File: src/rtl/pma_region_table_pkg.sv
// Shared types and constants for the PMA region table: address width,
// attribute and region records, write-port FSM states and the platform
// default region set loaded at reset.
package pma_region_table_pkg;

  localparam int PADDR_W = 32;

  typedef struct packed {
    logic r;
    logic w;
    logic x;
    logic a;
    logic c;
  } map_attr_t;

  typedef struct packed {
    logic [PADDR_W-1:0] base;
    logic [PADDR_W-1:0] limit;
    map_attr_t          attr;
    logic               en;
  } pma_region_t;

  typedef enum logic {
    WR_IDLE = 1'b0,
    WR_RESP = 1'b1
  } wr_state_t;

  localparam int PMA_DEFAULT_NUM = 6;

  localparam map_attr_t ATTR_RX   = '{r: 1'b1, w: 1'b0, x: 1'b1, a: 1'b1, c: 1'b0};
  localparam map_attr_t ATTR_RW   = '{r: 1'b1, w: 1'b1, x: 1'b0, a: 1'b1, c: 1'b0};
  localparam map_attr_t ATTR_RWXC = '{r: 1'b1, w: 1'b1, x: 1'b1, a: 1'b1, c: 1'b1};

  // Limits are exclusive: each entry's limit is the last byte of the region plus one.
  localparam pma_region_t PMA_DEFAULT_REGIONS [PMA_DEFAULT_NUM] = '{
    '{32'h0000_0000, 32'h0002_0000, ATTR_RX,   1'b1},
    '{32'hf000_0000, 32'hf001_0000, ATTR_RW,   1'b1},
    '{32'hf001_0000, 32'hf002_0000, ATTR_RW,   1'b1},
    '{32'hf0c0_0000, 32'hf100_0000, ATTR_RW,   1'b1},
    '{32'h1000_0000, 32'h1000_2000, ATTR_RWXC, 1'b1},
    '{32'h4000_0000, 32'h40f0_0000, ATTR_RWXC, 1'b1}
  };

endpackage

File: src/rtl/pma_region_table_if.sv
// Write and lookup bus of the PMA region table.
// master drives requests and consumes responses; slave is the table itself.
// The slot index is $clog2(ENTRIES) bits wide, so non-power-of-two tables see illegal encodings.
interface pma_region_table_if #(
  parameter int ENTRIES = 8,
  parameter int PADDR_W = pma_region_table_pkg::PADDR_W
);
  import pma_region_table_pkg::*;

  localparam int IDX_W = $clog2(ENTRIES);

  logic               wr_valid;
  logic               wr_ready;
  logic [IDX_W-1:0]   wr_idx;
  logic [PADDR_W-1:0] wr_base;
  logic [PADDR_W-1:0] wr_limit;
  map_attr_t          wr_attr;
  logic               wr_en;
  logic               wr_lock;
  logic               wr_resp_valid;
  logic               wr_resp_err;

  logic               lkup_valid;
  logic [PADDR_W-1:0] lkup_pa;
  logic               lkup_resp_valid;
  logic               lkup_hit;
  map_attr_t          lkup_attr;
  logic               lkup_multi;

  modport master (
    output wr_valid, wr_idx, wr_base, wr_limit, wr_attr, wr_en, wr_lock,
    input  wr_ready, wr_resp_valid, wr_resp_err,
    output lkup_valid, lkup_pa,
    input  lkup_resp_valid, lkup_hit, lkup_attr, lkup_multi
  );

  modport slave (
    input  wr_valid, wr_idx, wr_base, wr_limit, wr_attr, wr_en, wr_lock,
    output wr_ready, wr_resp_valid, wr_resp_err,
    input  lkup_valid, lkup_pa,
    output lkup_resp_valid, lkup_hit, lkup_attr, lkup_multi
  );

endinterface

File: src/rtl/pma_region_table_match.sv
// Single-slot region compare: enabled and base <= pa < limit, unsigned.
// Latency: combinational.
// Backpressure: none.
module pma_region_match #(
  parameter int PADDR_W = 32
) (
  input  logic               en,
  input  logic [PADDR_W-1:0] base,
  input  logic [PADDR_W-1:0] limit,
  input  logic [PADDR_W-1:0] pa,
  output logic               hit
);

  assign hit = en && (pa >= base) && (pa < limit);

endmodule

File: src/rtl/pma_region_table.sv
// Programmable PMA region table; reset loads the platform default regions.
// Latency: lookup 1 cycle registered; write response 1 cycle after acceptance.
// Backpressure: write port accepts one request every 2 cycles; lookups never stall.
// Optional feature: define PMA_TABLE_LOCK_EN for per-slot write locks.
module pma_region_table #(
  parameter int ENTRIES = 8,
  parameter int PADDR_W = pma_region_table_pkg::PADDR_W
) (
  input logic                i_clk,
  input logic                i_reset,
  pma_region_table_if.slave  bus
);
  import pma_region_table_pkg::*;

  localparam int IDX_W = $clog2(ENTRIES);

  wr_state_t          state_q, state_d;
  logic [PADDR_W-1:0] base_q  [ENTRIES];
  logic [PADDR_W-1:0] limit_q [ENTRIES];
  map_attr_t          attr_q  [ENTRIES];
  logic [ENTRIES-1:0] en_q;
  logic [ENTRIES-1:0] hit_vec;
  logic               wr_fire;
  logic               wr_err;
  logic               idx_oob;
  logic               slot_locked;
  logic               single_hit;
  map_attr_t          attr_or;

  assign wr_fire = bus.wr_valid && (state_q == WR_IDLE);
  assign idx_oob = ({1'b0, bus.wr_idx} >= (IDX_W+1)'(ENTRIES));

`ifdef PMA_TABLE_LOCK_EN
  logic [ENTRIES-1:0] lock_q;

  // Lock of the addressed slot; out-of-range indices have no lock and are rejected anyway.
  always_comb begin
    slot_locked = 1'b0;
    for (int i = 0; i < ENTRIES; i++) begin
      if (bus.wr_idx == IDX_W'(i)) slot_locked = lock_q[i];
    end
  end
`else
  logic unused_wr_lock;
  assign unused_wr_lock = bus.wr_lock;
  assign slot_locked    = 1'b0;
`endif

  // A disable skips the base/limit check; only enabling an empty/inverted range is illegal.
  assign wr_err = idx_oob || (bus.wr_en && (bus.wr_base >= bus.wr_limit)) || slot_locked;

  // Write FSM state register.
  always_ff @(posedge i_clk) begin
    if (i_reset) state_q <= WR_IDLE;
    else         state_q <= state_d;
  end

  // Write FSM next state and handshake outputs.
  always_comb begin
    state_d           = state_q;
    bus.wr_ready      = 1'b0;
    bus.wr_resp_valid = 1'b0;
    case (state_q)
      WR_IDLE: begin
        bus.wr_ready = 1'b1;
        if (bus.wr_valid) state_d = WR_RESP;
      end
      WR_RESP: begin
        bus.wr_resp_valid = 1'b1;
        state_d           = WR_IDLE;
      end
      default: state_d = WR_IDLE;
    endcase
  end

  // Error flag captured at acceptance, cleared once the response has been shown.
  always_ff @(posedge i_clk) begin
    if (i_reset)                  bus.wr_resp_err <= 1'b0;
    else if (wr_fire)             bus.wr_resp_err <= wr_err;
    else if (state_q == WR_RESP)  bus.wr_resp_err <= 1'b0;
  end

  for (genvar gi = 0; gi < ENTRIES; gi++) begin : g_slot
    logic slot_wr;
    assign slot_wr = wr_fire && !wr_err && (bus.wr_idx == IDX_W'(gi));

    // Slot storage: reset to the default region (or cleared), then updated by good writes.
    always_ff @(posedge i_clk) begin
      if (i_reset) begin
        if (gi < PMA_DEFAULT_NUM) begin
          base_q[gi]  <= PADDR_W'(PMA_DEFAULT_REGIONS[gi].base);
          limit_q[gi] <= PADDR_W'(PMA_DEFAULT_REGIONS[gi].limit);
          attr_q[gi]  <= PMA_DEFAULT_REGIONS[gi].attr;
          en_q[gi]    <= PMA_DEFAULT_REGIONS[gi].en;
        end else begin
          base_q[gi]  <= '0;
          limit_q[gi] <= '0;
          attr_q[gi]  <= '0;
          en_q[gi]    <= 1'b0;
        end
      end else if (slot_wr) begin
        base_q[gi]  <= bus.wr_base;
        limit_q[gi] <= bus.wr_limit;
        attr_q[gi]  <= bus.wr_attr;
        en_q[gi]    <= bus.wr_en;
      end
    end

`ifdef PMA_TABLE_LOCK_EN
    // Lock is sticky until reset.
    always_ff @(posedge i_clk) begin
      if (i_reset)                     lock_q[gi] <= 1'b0;
      else if (slot_wr && bus.wr_lock) lock_q[gi] <= 1'b1;
    end
`endif

    pma_region_match #(.PADDR_W(PADDR_W)) u_match (
      .en    (en_q[gi]),
      .base  (base_q[gi]),
      .limit (limit_q[gi]),
      .pa    (bus.lkup_pa),
      .hit   (hit_vec[gi])
    );
  end

  assign single_hit = (hit_vec != '0) && ((hit_vec & (hit_vec - ENTRIES'(1))) == '0);

  // Attribute of the matching slot; only meaningful when exactly one slot hit.
  always_comb begin
    attr_or = '0;
    for (int i = 0; i < ENTRIES; i++) begin
      if (hit_vec[i]) attr_or = attr_or | attr_q[i];
    end
  end

  // Registered lookup result, computed against the table as it stands in the request cycle.
  always_ff @(posedge i_clk) begin
    if (i_reset) begin
      bus.lkup_resp_valid <= 1'b0;
      bus.lkup_hit        <= 1'b0;
      bus.lkup_multi      <= 1'b0;
      bus.lkup_attr       <= '0;
    end else begin
      bus.lkup_resp_valid <= bus.lkup_valid;
      bus.lkup_hit        <= bus.lkup_valid && single_hit;
      bus.lkup_multi      <= bus.lkup_valid && (hit_vec != '0) && !single_hit;
      bus.lkup_attr       <= (bus.lkup_valid && single_hit) ? attr_or : '0;
    end
  end

endmodule

File: src/flat_wrapper.sv
// flat-port wrapper written by rule: the top's interface ports become plain ports
module pma_region_table_flat import pma_region_table_pkg::*;
#(
  parameter int ENTRIES = 8,
  parameter int PADDR_W = pma_region_table_pkg::PADDR_W
)
  (i_clk, i_reset, bus_wr_valid, bus_wr_idx, bus_wr_base, bus_wr_limit, bus_wr_attr, bus_wr_en, bus_wr_lock, bus_wr_ready, bus_wr_resp_valid, bus_wr_resp_err, bus_lkup_valid, bus_lkup_pa, bus_lkup_resp_valid, bus_lkup_hit, bus_lkup_attr, bus_lkup_multi);
  pma_region_table_if #(.ENTRIES(ENTRIES), .PADDR_W(PADDR_W)) bus_i ();
  input logic i_clk;
  input logic i_reset;
  input wire logic [$bits(bus_i.wr_valid)-1:0] bus_wr_valid;
  input wire logic [$bits(bus_i.wr_idx)-1:0] bus_wr_idx;
  input wire logic [$bits(bus_i.wr_base)-1:0] bus_wr_base;
  input wire logic [$bits(bus_i.wr_limit)-1:0] bus_wr_limit;
  input wire logic [$bits(bus_i.wr_attr)-1:0] bus_wr_attr;
  input wire logic [$bits(bus_i.wr_en)-1:0] bus_wr_en;
  input wire logic [$bits(bus_i.wr_lock)-1:0] bus_wr_lock;
  output wire logic [$bits(bus_i.wr_ready)-1:0] bus_wr_ready;
  output wire logic [$bits(bus_i.wr_resp_valid)-1:0] bus_wr_resp_valid;
  output wire logic [$bits(bus_i.wr_resp_err)-1:0] bus_wr_resp_err;
  input wire logic [$bits(bus_i.lkup_valid)-1:0] bus_lkup_valid;
  input wire logic [$bits(bus_i.lkup_pa)-1:0] bus_lkup_pa;
  output wire logic [$bits(bus_i.lkup_resp_valid)-1:0] bus_lkup_resp_valid;
  output wire logic [$bits(bus_i.lkup_hit)-1:0] bus_lkup_hit;
  output wire logic [$bits(bus_i.lkup_attr)-1:0] bus_lkup_attr;
  output wire logic [$bits(bus_i.lkup_multi)-1:0] bus_lkup_multi;
  assign bus_i.wr_valid = bus_wr_valid;
  assign bus_i.wr_idx = bus_wr_idx;
  assign bus_i.wr_base = bus_wr_base;
  assign bus_i.wr_limit = bus_wr_limit;
  assign bus_i.wr_attr = bus_wr_attr;
  assign bus_i.wr_en = bus_wr_en;
  assign bus_i.wr_lock = bus_wr_lock;
  assign bus_wr_ready = bus_i.wr_ready;
  assign bus_wr_resp_valid = bus_i.wr_resp_valid;
  assign bus_wr_resp_err = bus_i.wr_resp_err;
  assign bus_i.lkup_valid = bus_lkup_valid;
  assign bus_i.lkup_pa = bus_lkup_pa;
  assign bus_lkup_resp_valid = bus_i.lkup_resp_valid;
  assign bus_lkup_hit = bus_i.lkup_hit;
  assign bus_lkup_attr = bus_i.lkup_attr;
  assign bus_lkup_multi = bus_i.lkup_multi;
  pma_region_table #(.ENTRIES(ENTRIES), .PADDR_W(PADDR_W)) u_core (.i_clk(i_clk), .i_reset(i_reset), .bus(bus_i));
endmodule
File: config.mk
export PLATFORM = ihp-sg13g2
export DESIGN_NAME = pma_region_table_flat
export DESIGN_NICKNAME = d
export VERILOG_FILES = /design/src/rtl/pma_region_table_pkg.sv /design/src/rtl/pma_region_table_if.sv /design/src/rtl/pma_region_table_match.sv /design/src/rtl/pma_region_table.sv /design/src/flat_wrapper.sv
export SDC_FILE = /design/constraint.sdc
export NUM_CORES = 1
export LEC_CHECK = 0
export BUFFER_PORTS_ARGS = -buffer_cell sg13g2_buf_1
export CORE_UTILIZATION = 67
export DETAILED_ROUTE_END_ITERATION = 8
export PLACE_DENSITY = 0.88
export SLEW_MARGIN = 20
export SYNTH_ARGS = -nofsm -noshare
export SYNTH_HDL_FRONTEND = slang
export SYNTH_SLANG_ARGS = --single-unit
File: constraint.sdc
create_clock -name i_clk -period 6.3 [get_ports i_clk]
set_input_delay 1.26 -clock i_clk [delete_from_list [all_inputs] [get_ports i_clk]]
set_output_delay 1.26 -clock i_clk [all_outputs]
set_load 0.005 [all_outputs]
==> impl_metrics.ini, run 1 <==
[clock_tree]
cts_root_buf = buf_16
cts_num_sinks = 570
clkLatencyLatePin_ps = 340
cts_htree_levels = 4
cts_buffers = 89
cts_hold_buf = 0
cts_tree = done
cts_resized = 0
cts_buffer_depth = 3
path_clk_slew_ps = 20
cts_setup_buffers = 0

[finish]
regArea_mm2 = 0.0279
final_cell_mix = inv_1, a22oi_1, dfrbpq_1, tiehi, buf_1
final_cell_area_mm2 = 0.0695
multiInputGateArea_mm2 = 0.0252
syn_to_final_growth_pct = 10.6
diodes = 0
drive_above_1_share = 0.0312
nets = 5041
final_common_cell = inv_1
fill_cells = 3890

[setup_path]
r2r_cells = 11
critPathKind = in2reg
startpoint_type = input port
crit_path_start = bus_wr_base[29]
r2r_setup_slack_ps = 2940
required_ps = 6510
cp.arrival_ps = 5120
reg2reg_from = u_core.base_q[0][115]
cp_max_fo = 8
endpoint_kind = flop

[die]
die-area_mm2 = 0.117
core_mm2 = 0.0925
fp.dieH_um = 341
start_util = 0.680
io_pins = 121
rows = 80
tap_cells = 0
die_w_um = 341

[global_routing]
grt_max_degree = 17
grt.total_usage = 0.167
antenna_found_initial = 0
grt_pass1_vias = 30600
grt_pass1_wl_um = 227000
use_metal2 = 0.410
grtUsagemetal4 = 0.0162
overflow = 0
busiest_layer = Metal2
gr-usage-metal3 = 0.256

[pwr]
p_int_w = 0.00741
seqPwrFrac = 0.551
ir_drop_uv = 3290
p_per_area_mw_per_mm2 = 130
switchingPower_w = 0.00165
total_leakage_power_nw = 1870
clockPowerShare = 0.375
pwr-share-comb = 0.074
switching_share = 0.182

[routing]
viasPerCell = 6.66
firstDrtPassIters = 5
wl_per_cell_um = 30.8
wl_metal2_um = 69600
postRouteAntennaNets = 0
metal4_wirelength_um = 16400
drtIter0Drc = 3618
drt_wl_total_um = 152000
vias = 32900
drc = 0
dr_wl_metal3_um = 65400

[sta]
fin_hold_ws_ps = 276
period_share = 0.780
drv_fanout = 1
fmax_ghz = 0.204
slew_headroom = 0.524
period_needed_ps = 4910
setup_ws_ps = 1390
finClkSkew_ps = 9.06
tightest_slew_ps = 1190
tns_ps = 0
rsz0062_at_grt = false
slew_violations = 0
hold_viol = 0
setup_viol = 0

[synth]
ys.flop_type = dfrbpq_1
mappedNetlistArea_mm2 = 0.0629
ys_types = 41
synth_top_cell_area_share = 0.444
synth_area_leaders = dfrbpq_1, a22oi_1, inv_1
yosys.area.top_type = dfrbpq_1
ys_ff_latch = 570
syn_area_per_cell_um2 = 15.1
netlist_instances = 4175
ys_seq_area_frac = 0.444
synth_warnings = 1

[min_path]
holdPathStages = 1
hold_class = reg2reg
min_from = u_core.state_q

[place]
pre_cts_ws_ps = 1250
dp_hpwl_um = 117000
place_congestion = 0.535
port_buffers = 119
postPlaceCellArea_mm2 = 0.0651

[status]
violations = fanout limit
status = finished with violations

[run]
maxCapViolCount = 0
## registers in the layout (all words and copies together), names as in the netlist
register                    count
u_core.bus.lkup_multi           1
u_core.bus.wr_resp_err          1
u_core.en_q                     8
u_core.limit_q                256
u_core.bus.lkup_resp_valid      1
u_core.state_q                  1
u_core.bus.lkup_hit             1
u_core.attr_q                  40
u_core.bus.lkup_attr            5
u_core.base_q                 256
## worst max-delay path: stages
cell and delay, ps:
buf_1 220, nand2b_1 150, nand2b_1 80, nor4_1 660
and4_1 420, o21ai_1 210, a21o_1 240, buf_1 170
a221oi_1 900, buf_1 370, buf_1 240, a22oi_1 140
inv_1 50
## worst paths after layout
path                             endpoint
setup / recovery    u_core.limit_q[2][18]
hold / removal     u_core.bus.wr_resp_err
setup reg to reg  u_core.bus.lkup_attr[2]
hold reg to reg    u_core.bus.wr_resp_err
## kinds of logic (layout without fill, tap and decap cells)
group | after synthesis | after routing | share of synthesized area
AND/OR/NAND/NOR | 1122 | 1122 | 0.165
multiplexers | 1 | 1 | 0.000289
buffers and inverters | 1155 | 1349 | 0.155
XOR/XNOR | 157 | 157 | 0.0363
other | 1 | 570 | 0.000115
AO/OA/AOI/OAI | 1169 | 1169 | 0.200
flip-flops | 570 | 570 | 0.444
## cell type report
class,instances,area share
multi-input combinational,2449,0.363
tie,570,0.0595
timing repair buffer,492,0.0518
clock buffer,98,0.0639
sequential,570,0.402
inverter,759,0.0604
## per-stage QoR
step                      instances   util  total power [W]
after floorplan                4744      -          0.00552
after global placement         4840  0.704          0.00564
after detailed placement       4840  0.704          0.00566
after CTS                      4938  0.752          0.00902
after global routing           4938  0.752          0.00924
final                          4938  0.752          0.00906
## power groups by stage
stage	Sequential, W	Clock, W	Combinational [W]
after floorplan	0.00501	0	0.000511
after global placement	0.00503	0	0.000618
after detailed placement	0.00503	0	0.000635
after CTS	0.00499	0.00338	0.000643
after global routing	0.00500	0.00351	0.000726
final	0.00499	0.00340	0.000668
## layer usage
metal   vias to the layer above  share of wire
Metal5                        -         0.0029
Metal4                       53           0.11
Metal3                     2213           0.43
Metal2                    15000           0.46
Metal1                    15600              -
## cell usage after synthesis (95+ instances only)
master / n
buf_1: 95
nand2_1: 167
buf_2: 114
dfrbpq_1: 570
nor2b_1: 187
o21ai_1: 246
a221oi_1: 129
buf_8: 95
nand2b_1: 272
inv_1: 737
a22oi_1: 649
a21oi_1: 121
nor2_1: 126
Note: power is estimated with default switching activity, not from simulation.
==> run 2: changes to the inputs <==
Settings changed: ABC_AREA set to 1, CORE_UTILIZATION 67 to 57, PLACE_DENSITY 0.88 to 0.79.
Clock period 6.3 ns to 4.1 ns, I/O delays scaled along.
==> impl_metrics.ini, run 2 <==
[clock_tree]
path_clk_slew_ps = 20
cts_buffer_depth = 3
cts_htree_levels = 4
cts_tree = done
cts_root_buf = buf_16
cts_num_sinks = 570
cts_buffers = 89
clkLatencyLatePin_ps = 340
cts_hold_buf = 0
cts_setup_buffers = 0
cts_resized = 0

[setup_path]
critical-path-max-stage-delay_ps = 510
cpMaxStageDelayCell = nor2_1
path_cells = buf_1 -> a22oi_1 -> o21ai_1 -> nand2_1 -> nand2_1 -> a22oi_1 -> o21ai_1 -> nand4_1 -> nand3_1 -> nand2_1 -> nand2_1 -> nand3_1 -> nand2_1 -> nand2_2 -> nand4_1 -> nor2_1 -> buf_1 -> buf_1 -> nand2_1 -> o21ai_1
startpoint_type = input port
crit_top_cell = nand2_1
cp_max_fo = 8
r2r_setup_slack_ps = 1490
endpoint_kind = flop
cp.arrival_ps = 3630
required_ps = 4300
critPathKind = in2reg

[status]
status = finished with violations
violations = fanout limit

[die]
fp.dieH_um = 369
core_mm2 = 0.110
rows = 87
die-area_mm2 = 0.136
tap_cells = 0
die_w_um = 369
io_pins = 121
start_util = 0.580

[routing]
wl_per_cell_um = 26.1
firstDrtPassIters = 5
postRouteAntennaNets = 0
drc = 0
drt_wl_total_um = 143000
vias = 32100
drtIter0Drc = 2228
viasPerCell = 5.86

[pwr]
pwr-share-comb = 0.067
ir_drop_uv = 21900
switching_share = 0.179
total_leakage_power_nw = 2770
clockPowerShare = 0.380
p_int_w = 0.0113
p_per_area_mw_per_mm2 = 195
switchingPower_w = 0.00246
seqPwrFrac = 0.553

[run]
maxCapViolCount = 0

[global_routing]
grt_pass1_vias = 31100
grt_pass1_wl_um = 215000
antenna_found_initial = 1
grt.total_usage = 0.134
overflow = 0
grt_max_degree = 17

[finish]
syn_to_final_growth_pct = 11.2
stdcell_count = 5470
drive_above_1_share = 0.0605
nets = 5572
final_cell_mix = nand2_1, inv_1, dfrbpq_1, tiehi, nor2_1
final_common_cell = nand2_1
largestRegisters = u_core.base_q x256, u_core.limit_q x256, u_core.attr_q x40

[min_path]
hold_class = reg2reg

[synth]
ys_types = 40
netlist_instances = 4610
yosys.area.top_type = dfrbpq_1
ys.flop_type = dfrbpq_1
ys_seq_area_frac = 0.439
ys_ff_latch = 570
synth_area_leaders = dfrbpq_1, nand2_1, o21ai_1
synth_warnings = 1
ys_top_cells_by_count = nand2_1, inv_1, dfrbpq_1
synth.most_common_cell = nand2_1
syn_area_per_cell_um2 = 13.8
synth_top_cell_area_share = 0.439
mappedNetlistArea_mm2 = 0.0636

[place]
dp_hpwl_um = 111000
place_congestion = 0.495
port_buffers = 119
placed_cells = 5371

[sta]
rsz0062_at_grt = false
finClkSkew_ps = 7.35
tns_ps = 0
slew_violations = 0
slew_headroom = 0.759
period_needed_ps = 3420
setup_viol = 0
period_share = 0.835
drv_fanout = 1
tightest_slew_ps = 604
fmax_ghz = 0.292
hold_viol = 0
==> run 2: cells by family after synthesis <==
kind of cell,count (synthesis),share of synthesized area
AO/OA/AOI/OAI,856,0.132
XOR/XNOR,12,0.00274
buffers and inverters,957,0.142
flip-flops,570,0.439
other,1,0.000114
AND/OR/NAND/NOR,2214,0.284
==> run 2: power by group through the flow <==
stage | clock network (W) | registers, W | logic, W
after floorplan | 0 | 0.00765 | 0.000721
after global placement | 0 | 0.00766 | 0.000877
after detailed placement | 0 | 0.00766 | 0.000897
after CTS | 0.00523 | 0.00760 | 0.000905
after global routing | 0.00543 | 0.00761 | 0.00102
final | 0.00522 | 0.00760 | 0.000927
==> run 2: final cells by class <==
| class | instances | area [µm²] |
|---|---|---|
| inverter | 627 | 3650 |
| multi-input combinational | 3082 | 26600 |
| fill | 5752 | 39000 |
| antenna | 1 | 5.44 |
| clock buffer | 98 | 4450 |
| sequential | 570 | 27900 |
| tie | 570 | 4140 |
| timing repair buffer | 522 | 3920 |
==> run 2: layer usage <==
metal	vias up	global-route usage	wire length, µm
Metal5	-	0	174
Metal4	29	0.00420	9070
Metal3	1315	0.222	64700
Metal2	14400	0.318	68600
Metal1	16400	-	-
==> run 2: worst max-delay path, delay by kind of cell <==
family          cells  cell delay (ps)
simple gates       12             1700
buf+inv             3              600
compound gates      5              500
==> run 2: final timing paths <==
check             cells past startpoint                   from                       to
setup reg to reg                     24   u_core.limit_q[5][0]  u_core.bus.lkup_attr[4]
setup / recovery                     20         bus_wr_base[1]     u_core.base_q[0][50]
hold / removal                        2  u_core.limit_q[6][20]    u_core.limit_q[6][20]
hold reg to reg                       2  u_core.limit_q[6][20]    u_core.limit_q[6][20]
==> run 2: per-stage QoR <==
stage | hold slack [ps] | total power [W] | util | area [µm²] | setup slack (ps)
detailed placement | 278 | 0.00856 | 0.604 | 66200 | 373
CTS | 286 | 0.0137 | 0.644 | 70700 | 772
global placement | 276 | 0.00854 | 0.604 | 66200 | 468
global route | 298 | 0.0141 | 0.644 | 70700 | 498
floorplan | 263 | 0.00837 | - | 67700 | 1680
finish | 285 | 0.0138 | 0.644 | 70700 | 675
